<file path="config.mk">
export PLATFORM = ihp-sg13g2
export DESIGN_NAME = mod4_seq_ctrl_flat
export DESIGN_NICKNAME = d
export VERILOG_FILES = /design/src/rtl/mod4_seq_ctrl_pkg.sv /design/src/rtl/mod4_seq_ctrl_if.sv /design/src/rtl/mod4_seq_timer.sv /design/src/rtl/mod4_seq_ctrl.sv /design/src/flat_wrapper.sv
export SDC_FILE = /design/constraint.sdc
export NUM_CORES = 1
export LEC_CHECK = 0
export BUFFER_PORTS_ARGS = -buffer_cell sg13g2_buf_2
export CORE_AREA = 18 18 81 84
export CTS_CLUSTER_DIAMETER = 60
export DETAILED_ROUTE_END_ITERATION = 10
export DIE_AREA = 0 0 99 102
export PLACE_DENSITY = 0.65
export SYNTH_ARGS = -nofsm -noshare
export SYNTH_HDL_FRONTEND = slang
export SYNTH_SLANG_ARGS = --single-unit
</file>
<file path="constraint.sdc">
create_clock -name CLK1 -period 2.4 [get_ports CLK1]
set_input_delay 0.24 -clock CLK1 [delete_from_list [all_inputs] [get_ports CLK1]]
set_output_delay 0.24 -clock CLK1 [all_outputs]
set_load 0.005 [all_outputs]
</file>
<file path="src/rtl/mod4_seq_ctrl_pkg.sv">
// Shared definitions for the mod4 sequencer: FSM state encoding, default
// parameter values and the width of the WAIT down-counter.
package mod4_seq_ctrl_pkg;

  typedef enum logic [1:0] {
    ST_IDLE = 2'd0,
    ST_WAIT = 2'd1,
    ST_RESP = 2'd2
  } state_t;

  localparam int LAT_DEF = 1;  // datapath latency, legal 1..15
  localparam int CW_DEF  = 8;  // completed-transaction counter width
  localparam int TW      = 4;  // wait-counter width, holds LAT-1 up to 14

endpackage

</file>
<file path="src/rtl/mod4_seq_ctrl_if.sv">
// Request/response handshake bundle between a stimulus source and the
// sequencer. The master drives requests and consumes responses; the slave
// (the sequencer) does the opposite.
interface mod4_seq_ctrl_if;

  logic       req_valid;
  logic [1:0] req_sym;
  logic       req_ready;
  logic       rsp_valid;
  logic [1:0] rsp_fg;
  logic       rsp_ready;

  modport master (
    output req_valid, req_sym, rsp_ready,
    input  req_ready, rsp_valid, rsp_fg
  );

  modport slave (
    input  req_valid, req_sym, rsp_ready,
    output req_ready, rsp_valid, rsp_fg
  );

endinterface

</file>
<file path="src/rtl/mod4_seq_timer.sv">
// Loadable down-counter with a zero flag; paces the WAIT state so the
// datapath output is sampled exactly LAT edges after the symbol is applied.
module mod4_seq_timer
  import mod4_seq_ctrl_pkg::*;
(
  input  logic          clk,
  input  logic          rst,
  input  logic          load,
  input  logic [TW-1:0] load_val,
  input  logic          dec,
  output logic          zero
);

  logic [TW-1:0] cnt;

  // Counter register: load wins over decrement, never underflows below zero.
  // NOTE: sequential state is written with <= so every register samples the
  // pre-edge values of its sources, independent of statement order.
  always_ff @(posedge clk) begin
    if (rst) begin
      cnt <= '0;
    end else if (load) begin
      cnt <= load_val;
    end else if (dec && (cnt != '0)) begin
      cnt <= cnt - 1'b1;
    end
  end

  assign zero = (cnt == '0);

endmodule

</file>
<file path="src/rtl/mod4_seq_ctrl.sv">
// Transaction sequencer for the modulo4 datapath: accepts a 2-bit symbol,
// applies it on D1/D2, waits LAT cycles, captures {f,g} and hands it back
// over the response port. Counts completed responses modulo 2^CW.
module mod4_seq_ctrl
  import mod4_seq_ctrl_pkg::*;
#(
  parameter int LAT = LAT_DEF,
  parameter int CW  = CW_DEF
) (
  input  logic          CLK1,
  input  logic          RST,
  mod4_seq_ctrl_if.slave bus,
  output logic          D1,
  output logic          D2,
  input  logic          f,
  input  logic          g,
  output logic          busy,
  output logic [CW-1:0] count
);

  localparam logic [TW-1:0] WAIT_INIT = TW'(LAT - 1);

  state_t state;
  state_t state_nxt;
  logic   timer_load;
  logic   timer_dec;
  logic   timer_zero;
  logic   capture;
  logic   done;

  mod4_seq_timer u_timer (
    .clk      (CLK1),
    .rst      (RST),
    .load     (timer_load),
    .load_val (WAIT_INIT),
    .dec      (timer_dec),
    .zero     (timer_zero)
  );

  // State register; reset dominates any handshake in progress.
  always_ff @(posedge CLK1) begin
    if (RST) begin
      state <= ST_IDLE;
    end else begin
      state <= state_nxt;
    end
  end

  // Next-state and per-cycle control strobes.
  // NOTE: every signal gets a default before the case so no path leaves a
  // value unassigned, which would otherwise infer a latch.
  always_comb begin
    state_nxt  = state;
    timer_load = 1'b0;
    timer_dec  = 1'b0;
    capture    = 1'b0;
    done       = 1'b0;
    unique case (state)
      ST_IDLE: begin
        // A simultaneous rsp_ready is irrelevant here: only the request counts.
        if (bus.req_valid) begin
          timer_load = 1'b1;
          state_nxt  = ST_WAIT;
        end
      end
      ST_WAIT: begin
        if (timer_zero) begin
          capture   = 1'b1;
          state_nxt = ST_RESP;
        end else begin
          timer_dec = 1'b1;
        end
      end
      ST_RESP: begin
        if (bus.rsp_ready) begin
          done      = 1'b1;
          state_nxt = ST_IDLE;
        end
      end
      default: state_nxt = ST_IDLE;
    endcase
  end

  // Datapath registers: applied symbol, captured response and completion count.
  // D1/D2 keep the last symbol after the transaction; only reset clears them.
  always_ff @(posedge CLK1) begin
    if (RST) begin
      D1            <= 1'b0;
      D2            <= 1'b0;
      bus.rsp_fg    <= 2'b00;
      bus.rsp_valid <= 1'b0;
      count         <= '0;
    end else begin
      if (timer_load) begin
        {D1, D2} <= bus.req_sym;
      end
      if (capture) begin
        bus.rsp_fg    <= {f, g};
        bus.rsp_valid <= 1'b1;
      end
      if (done) begin
        bus.rsp_valid <= 1'b0;
        count         <= count + 1'b1;
      end
    end
  end

  assign bus.req_ready = (state == ST_IDLE);
  assign busy          = (state != ST_IDLE);

endmodule

</file>
<file path="src/flat_wrapper.sv">
// flat-port wrapper written by rule: the top's interface ports become plain ports
module mod4_seq_ctrl_flat import mod4_seq_ctrl_pkg::*;
#(
  parameter int LAT = LAT_DEF,
  parameter int CW  = CW_DEF
)
  (CLK1, RST, D1, D2, f, g, busy, count, bus_req_valid, bus_req_sym, bus_rsp_ready, bus_req_ready, bus_rsp_valid, bus_rsp_fg);
  mod4_seq_ctrl_if bus_i ();
  input  logic CLK1;
  input  logic RST;
  output logic D1;
  output logic D2;
  input  logic f;
  input  logic g;
  output logic busy;
  output logic [CW-1:0] count;
  input wire logic [$bits(bus_i.req_valid)-1:0] bus_req_valid;
  input wire logic [$bits(bus_i.req_sym)-1:0] bus_req_sym;
  input wire logic [$bits(bus_i.rsp_ready)-1:0] bus_rsp_ready;
  output wire logic [$bits(bus_i.req_ready)-1:0] bus_req_ready;
  output wire logic [$bits(bus_i.rsp_valid)-1:0] bus_rsp_valid;
  output wire logic [$bits(bus_i.rsp_fg)-1:0] bus_rsp_fg;
  assign bus_i.req_valid = bus_req_valid;
  assign bus_i.req_sym = bus_req_sym;
  assign bus_i.rsp_ready = bus_rsp_ready;
  assign bus_req_ready = bus_i.req_ready;
  assign bus_rsp_valid = bus_i.rsp_valid;
  assign bus_rsp_fg = bus_i.rsp_fg;
  mod4_seq_ctrl #(.LAT(LAT), .CW(CW)) u_core (.CLK1(CLK1), .RST(RST), .bus(bus_i), .D1(D1), .D2(D2), .f(f), .g(g), .busy(busy), .count(count));
endmodule
</file>
==> After elaboration in Yosys (flattened, before gate mapping) <==
Cells that the tools add are included.
{ "totals": {"input_bits": 8, "elab_cells": 34, "register_bits": 19, "output_inout_bits": 15} }
{ "classes": {"n_reduce_logical": 8, "addsub": 2, "n_eq_ne": 5, "n_mux": 12} }
{ "ops": {"columns": ["operator", "n"], "rows": [
  ["$add 8x1->8 const B", 1],
  ["$mux 1", 8],
  ["$mux 2", 3],
  ["$pmux 2 s3", 1],
  ["$logic_not 4->1", 1],
  ["$ne 2x2->1 const B", 2],
  ["$reduce_bool 4->1", 1],
  ["$reduce_or 2->1", 2],
  ["$sub 4x1->4 const B", 1],
  ["$reduce_and 3->1", 1],
  ["$eq 2x1->1 const B", 1],
  ["$eq 2x2->1 const B", 1],
  ["$logic_not 2->1", 1],
  ["$ne 2x1->1 const B", 1],
  ["$reduce_bool 2->1", 1],
  ["$logic_and 1x1->1", 1]
]} }

==> Logic depth before layout (Yosys ltp) <==
Gate-level depths: netlist (run 1).
{ "logic_depth": {"word_depth": 4, "mapped_depth": 5} }

==> Hierarchy <==
A second synthesis (run 1) with hierarchy kept.
{ "hier_totals": {"hier_cells": 108, "area_unflattened_um2": 1761.8} }
{ "by_module_without_submodules": {"columns": ["module", "cells_each", "seq_area_each_um2", "area_per_inst_um2", "n_inst"], "rows": [
  ["mod4_seq_ctrl", 79, 734.8, 1315.4, 1],
  ["mod4_seq_timer", 29, 196.0, 446.3, 1]
]} }

==> Worst setup path after synthesis (run 1) <==
Ideal clock, no wire load.
{ "synth_path": {"kind": "reg2reg", "from": "register u_core.u_timer.cnt[0]", "to": "register u_core.bus.rsp_fg[0] (netlist name)", "n_path_buf": 0, "synth_period_minus_slack_ps": 916, "path_slack_ps": 1484, "required_time_ps": 2275, "stages_incl_launch_ff": 5, "arrival_ps": 791, "setup_time_ps": 125, "cell_sequence": "dfrbpq_1 nor4_2 nand3b_1 mux2_1 nor2b_1"} }
{ "synth_between": {"elab_chain_cells": 3} }
{ "synth_lines": {"columns": ["item", "line_no", "rtl"], "rows": [
  ["start, declared", "mod4_seq_timer.sv:14", "logic [TW-1:0] cnt;"],
  ["start signal, assigned", "mod4_seq_timer.sv:23", "cnt <= load_val;"],
  ["start signal, assigned", "mod4_seq_timer.sv:25", "cnt <= cnt - 1'b1;"],
  ["$logic_not 4->1", "mod4_seq_timer.sv:29", "assign zero = (cnt == '0);"],
  ["$mux 1", "mod4_seq_ctrl.sv:67", "if (timer_zero) begin"],
  ["$mux 1", "mod4_seq_ctrl.sv:58", "unique case (state)"]
]} }
No other way between the ends.
A chain may end at the register's enable or synchronous reset.

==> Worst setup path in the final report (run 1) <==
{ "layout_path": {"from": "register u_core.u_timer.cnt[0]", "to": "register u_core.bus.rsp_fg[1] (netlist name)"} }
{ "layout_between": {"elab_chain_cells": 3} }
{ "layout_lines": {"columns": ["item", "line_no"], "rows": [
  ["$logic_not 4->1", "mod4_seq_timer.sv:29"],
  ["$mux 1", "mod4_seq_ctrl.sv:67"],
  ["$mux 1", "mod4_seq_ctrl.sv:58"]
]} }
No other way between the ends.

==> out/results.ini, run 1 <==
[run_status]
status = complete, no violations

[yosys]
syn-cell-area_mm2 = 0.00162
ys_ff_latch = 19
synth_cells = 89
synth_area_per_cell_um2 = 18.2
synth.distinct_cells = 22
yosysSeqAreaShare_pct = 57.6
yosys_warnings = 1
synth-main-ff-cell = dfrbpq_1

[clock_tree]
clock_path_buffers = 2
cts_resized = 0
cts_tree = done
cts_setup_buffers = 0
cts_made_buffers = 5
cts.sinks = 19
hold_buffers = 0
cts_root_buffer = buf_2
clock_latency_ns = 0.19
cts.clk_slew.worst_paths_ns = 0.06
htreeDepth = 2

[grt]
grt_first_pass_wirelength_mm = 4.56
grt-ovfl-total = 0
grt_max_degree = 9
grt_pass1_vias = 769
grtUsageTotal_pct = 4.28
antenna_found_initial = 0

[drt]
wl_per_cell_um = 19.7
viasPerCell = 5.02
drt_iter0_drc = 74
drc = 0
totalWireLength_mm = 2.66
drtPass1Iterations = 4
vias = 678
ant_nets = 0

[pwr]
p_leak_nw = 134
combPwrFrac_pct = 7.5
intPower_mw = 0.503
p_per_area_mw_per_mm2 = 298
swShare_pct = 15.6
ir_drop_mv = 2.46
pwr-share-clk_pct = 18.1
switching_power_mw = 0.0929
power.total_mw = 0.596
seqPwrFrac_pct = 74.4

[worst_setup_path]
r2r_start = u_core.u_timer.cnt[0]$_SDFFE_PP0P_
worstPathRequired_ns = 2.47
crit_path_max_fanout = 6
crit_type = reg2reg
setup.worst_path.start_class = register
r2r_slack_ns = 1.33
arrival_ns = 1.14
reg2reg_to = u_core.bus.rsp_fg[1]$_SDFFE_PP0P_
end_kind = register
rr_worst_depth = 4

[sta]
finClkSkew_ns = 0.00881
timing_hold_violations_final = 0
rsz0062_at_grt = false
worst-slew-pin-transition_ns = 0.235
fmax_mhz = 939
period_share_pct = 44.4
drv_slew = 0
slew_headroom_pct = 90.6
period_minus_slack_ns = 1.07
drv_fanout = 0
setup_tns_ns = 0
setup_viol = 0

[finish]
areaGrowthSynthToFinish_pct = 23.6
layout_common_cells = buf_2, dfrbpq_1, tiehi
antenna_cells = 0
nets = 144
final_common_cell = buf_2
drive_above_1_share_pct = 21.5
final_design_area_no_fill_mm2 = 0.00200

[floorplanning]
dieArea_mm2 = 0.0101
ios = 23
core_area_mm2 = 0.00401
placementRows = 17
start_util_pct = 40.3
n_tap_cell = 0
die_x_um = 99
die_h_um = 102

[hold_path]
min_to = u_core.state[0]$_SDFFE_PP0P_
hold_path.class = in2reg
hp-start = RST
whs_path_depth = 2

[place]
dpl.hpwl_mm = 2.16
dpl_cell_area_mm2 = 0.00195
place_congestion = 0.521
port_buffers = 22

[job]
drv_cap = 0

-- kinds of logic after synthesis --
family | count (synthesis) | share of synthesized area (%)
AO/OA/AOI/OAI | 7 | 4.26
XOR/XNOR | 8 | 7.18
buffers and inverters | 7 | 2.58
flip-flops | 19 | 57.6
multiplexers | 3 | 3.48
other | 1 | 0.449
AND/OR/NAND/NOR | 44 | 24.5
-- power groups by stage --
stage,clock [mW],combinational [mW],sequential (mW)
2_1_floorplan,0,0.0256,0.450
3_3_place_gp,0,0.0433,0.451
3_5_place_dp,0,0.0445,0.451
4_1_cts,0.114,0.0447,0.443
5_1_grt,0.131,0.0501,0.443
6_report,0.108,0.0445,0.443
-- cells in the mapped netlist, types with 3 or more instances --
master / instances / area (um2)
nand2b_1: 4 / 36.3
a21oi_1: 5 / 45.4
xnor2_1: 5 / 72.6
nor3_1: 5 / 45.4
nor2_1: 13 / 94.3
nor4_1: 4 / 43.5
nor2b_1: 4 / 36.3
nand3_1: 4 / 36.3
inv_1: 5 / 27.2
nand2_1: 5 / 36.3
dfrbpq_1: 19 / 931
xor2_1: 3 / 43.5
-- metal layers --
| layer | track usage (%) | wire length, um |
|---|---|---|
| Metal5 | 0 | 0 |
| Metal4 | 0 | 25 |
| Metal3 | 6.43 | 1170 |
| Metal2 | 11.1 | 1470 |
-- area by class of cell --
type | instances | area [um2]
multi-input combinational | 62 | 637
clock buffer | 5 | 45.4
timing repair buffer | 24 | 214
clock inverter | 1 | 5.44
fill | 234 | 2010
sequential | 19 | 931
inverter | 5 | 27.2
tie | 19 | 138
-- sequential cells by signal, indices dropped and copies added (netlist names) --
register and flops:
u_core.count 8, u_core.u_timer.cnt 4, u_core.bus.rsp_fg 2, u_core.state 2, u_core.D1 1, u_core.D2 1
u_core.bus.rsp_valid 1
-- worst max path at each step --
stage | start | endpoint | cells past startpoint
after floorplan | u_core.u_timer.cnt[0]$_SDFFE_PP0P_ | u_core.bus.rsp_fg[0]$_SDFFE_PP0P_ | 4
after global placement | bus_rsp_ready | u_core.count[7]$_SDFFE_PP0P_ | 5
after detailed placement | bus_rsp_ready | u_core.count[7]$_SDFFE_PP0P_ | 5
after CTS | u_core.u_timer.cnt[0]$_SDFFE_PP0P_ | u_core.bus.rsp_fg[0]$_SDFFE_PP0P_ | 4
after global routing | u_core.state[0]$_SDFFE_PP0P_ | u_core.count[7]$_SDFFE_PP0P_ | 4
final | u_core.u_timer.cnt[0]$_SDFFE_PP0P_ | u_core.bus.rsp_fg[1]$_SDFFE_PP0P_ | 4
-- critical path, stage by stage (launching register included) --
cell      delay [ns]
dfrbpq_1        0.24
nor4_2          0.20
nand3b_1        0.25
mux2_1          0.19
nor2b_1         0.08
-- metrics by stage --
step | hold slack [ns] | setup WS (ns) | cells | util, %
2_1_floorplan | 0.279 | 1.48 | 107 | -
3_3_place_gp | 0.290 | 1.32 | 129 | 48.6
3_5_place_dp | 0.295 | 1.32 | 129 | 48.6
4_1_cts | 0.194 | 1.33 | 135 | 49.8
5_1_grt | 0.177 | 1.25 | 135 | 49.8
6_report | 0.203 | 1.33 | 135 | 49.8
Note: power is estimated with default switching activity, not from simulation.
==> run 2, diff against run 1 <==
Clock period 2.4 ns to 1 ns, I/O delays scaled along.
==> run 2 against run 1 <==
Fmax rose by 13%. Sequential power up 140%. Global-route usage is essentially flat. Design area increased by 5.4%. First-iteration DRC count down 49%. Core utilization increased by 2.7 points. Cell count is 8.1% higher. Hold slack lost 0.15 ns. Setup slack worse by 1.3 ns. Largest cell class unchanged. Highest routed layer unchanged.
==> out/results.ini, run 2 (synthesized netlist as in run 1, its figures left out) <==
[pwr]
seqPwrFrac_pct = 73.5  ; was 74.4%
power.total_mw = 1.45  ; was 0.596 mW
ir_drop_mv = 3.37  ; was 2.46 mV
intPower_mw = 1.22  ; was 0.503 mW
combPwrFrac_pct = 8.5  ; was 7.5%
swShare_pct = 16.0  ; was 15.6%
p_leak_nw = 125  ; was 134 nW
p_per_area_mw_per_mm2 = 688  ; was 298 mW/mm2
pwr-share-clk_pct = 18.0  ; was 18.1%
switching_power_mw = 0.231  ; was 0.0929 mW

[clock_tree]
cts_tree = done  ; unchanged
cts.sinks = 19  ; unchanged
htreeDepth = 2  ; unchanged
cts_setup_buffers = 0  ; unchanged
cts_made_buffers = 5  ; unchanged
cts_root_buffer = buf_2  ; unchanged
clock_latency_ns = 0.19  ; about the same
cts.clk_slew.worst_paths_ns = 0.06  ; about the same
clock_path_buffers = 2  ; unchanged

[worst_setup_path]
rr_worst_depth = 4  ; unchanged
setup.worst_path.start_class = register  ; unchanged
reg2reg_to = u_core.bus.rsp_valid$_SDFFE_PP0P_  ; was u_core.bus.rsp_fg[1]$_SDFFE_PP0P_
r2r_start = u_core.u_timer.cnt[0]$_SDFFE_PP0P_  ; unchanged
crit_path_max_fanout = 3  ; was 6
r2r_slack_ns = 0.06  ; was 1.33 ns
worstPathRequired_ns = 1.05  ; was 2.47 ns
end_kind = register  ; unchanged
crit_type = reg2reg  ; unchanged
cp-startpoint = u_core.u_timer.cnt[0]$_SDFFE_PP0P_  ; unchanged
arrival_ns = 0.99  ; was 1.14 ns

[finish]
nets = 155  ; was 144
final_common_cell = buf_2  ; unchanged
antenna_cells = 0  ; unchanged
reg_top3 = u_core.count (8), u_core.u_timer.cnt (4)  ; unchanged
fin_util_pct = 52.5  ; was 49.8%
layout_common_cells = buf_2, tiehi, dfrbpq_1  ; was buf_2, dfrbpq_1, tiehi
largest_reg_flops = 8  ; unchanged
nFillCells = 239  ; was 234
drive_above_1_share_pct = 24.7  ; was 21.5%
top_register = u_core.count  ; unchanged
areaGrowthSynthToFinish_pct = 30.2  ; was 23.6%

[grt]
antenna_found_initial = 0  ; unchanged
grt_pass1_vias = 733  ; was 769
grtUsageTotal_pct = 4.32  ; was 4.28%
grt_max_degree = 9  ; unchanged
grt-ovfl-total = 0  ; unchanged
grt_first_pass_wirelength_mm = 4.55  ; was 4.56 mm

[hold_path]
whs_path_depth = 2  ; unchanged
min_to = u_core.D2$_SDFFE_PP0P_  ; was u_core.state[0]$_SDFFE_PP0P_
hp-start = RST  ; unchanged
hold_path.class = in2reg  ; unchanged

[drt]
drc = 0  ; unchanged
totalWireLength_mm = 2.83  ; was 2.66 mm
drtPass1Iterations = 4  ; unchanged
drt_iter0_drc = 38  ; was 74
metal3_length_mm = 1.21  ; was 1.17 mm
ant_nets = 0  ; unchanged
metal2Wirelength_mm = 1.59  ; was 1.47 mm
viasPerCell = 5.09  ; was 5.02
vias = 743  ; was 678
routed.top_layer = Metal4  ; unchanged
wl_per_cell_um = 19.4  ; was 19.7 um
metal4RoutedLength_um = 23  ; was 25 um

[place]
dpl.hpwl_mm = 2.30  ; was 2.16 mm
port_buffers = 22  ; unchanged
place_congestion = 0.510  ; was 0.521

[floorplanning]
core_area_mm2 = 0.00401  ; unchanged
dieArea_mm2 = 0.0101  ; unchanged
n_tap_cell = 0  ; unchanged
ios = 23  ; unchanged
start_util_pct = 40.3  ; unchanged
die_x_um = 99  ; unchanged
placementRows = 17  ; unchanged
die_h_um = 102  ; unchanged

[sta]
period_share_pct = 94.1  ; was 44.4%
hold-worst-slack_ns = 0.0566  ; was 0.203 ns
slew_headroom_pct = 92.6  ; was 90.6%
worst-slew-pin-transition_ns = 0.186  ; was 0.235 ns
drv_fanout = 0  ; unchanged
timing_hold_violations_final = 0  ; unchanged
drv_slew = 0  ; unchanged
setup_viol = 0  ; unchanged
fmax_mhz = 1060  ; was 939 MHz
rsz0062_at_grt = true  ; was false
finClkSkew_ns = 0.00696  ; was 0.00881 ns
period_minus_slack_ns = 0.941  ; was 1.07 ns

[run_status]
status = complete, no violations  ; unchanged

[job]
drv_cap = 0  ; unchanged

run 2: changes by cell type in the layout (fill, tap and decap cells not counted), sizes merged:
| cell | change |
|---|---|
| buf | +11 |
run 2: how the worst max path moves through the flow:
stage	end	depth (start not counted)
6_report	u_core.bus.rsp_valid$_SDFFE_PP0P_	4
4_1_cts	u_core.bus.rsp_fg[0]$_SDFFE_PP0P_	4
2_1_floorplan	u_core.bus.rsp_fg[0]$_SDFFE_PP0P_	4
3_3_place_gp	u_core.bus.rsp_fg[1]$_SDFFE_PP0P_	4
5_1_grt	busy	5
3_5_place_dp	u_core.bus.rsp_fg[0]$_SDFFE_PP0P_	4
run 2: timing repair:
item | in CTS | in global routing
hold endpoints to repair | 0 | 0
setup endpoints to repair | 0 | 7
gates resized for setup | 0 | 7
hold buffers | 0 | 0
run 2: power by group through the flow:
stage	Combinational, mW	Sequential (mW)	Clock (mW)
floorplan	0.0614	1.08	0
global placement	0.116	1.08	0
detailed placement	0.120	1.08	0
CTS	0.121	1.06	0.272
global route	0.139	1.06	0.299
finish	0.123	1.06	0.261
run 2: through the flow:
stage,cells,cell area (um2),TNS [ns],setup WS (ns)
final,146,2100,0,0.0590
after CTS,146,2080,0,0.0179
after floorplan,107,1750,0,0.0845
after global routing,146,2100,-0.0257,-0.0249
after detailed placement,140,2030,0,0.0506
after global placement,140,2030,0,0.0758
run 2: final cells by class:
| type | instances | area (um2) | area share [%] |
|---|---|---|---|
| Inverter | 5 | 27.2 | 1.29 |
| Timing Repair Buffer | 35 | 296 | 14.1 |
| Tie cell | 19 | 138 | 6.55 |
| Multi-Input combinational cell | 62 | 655 | 31.1 |
| Clock buffer | 5 | 45.4 | 2.16 |
| Sequential cell | 19 | 938 | 44.6 |
| Clock inverter | 1 | 5.44 | 0.259 |
run 2: critical path, cell delays in order, from the launching register on:
cell      delay [ns]
dfrbpq_2        0.20
nor4_2          0.16
nand3b_1        0.19
buf_1           0.12
a221oi_1        0.12
run 2: routing by layer:
layer   global-route usage (%)  up-vias
Metal1                       -      410
Metal5                       0        -
Metal4                       0        0
Metal3                    6.73       12
Metal2                    11.0      321
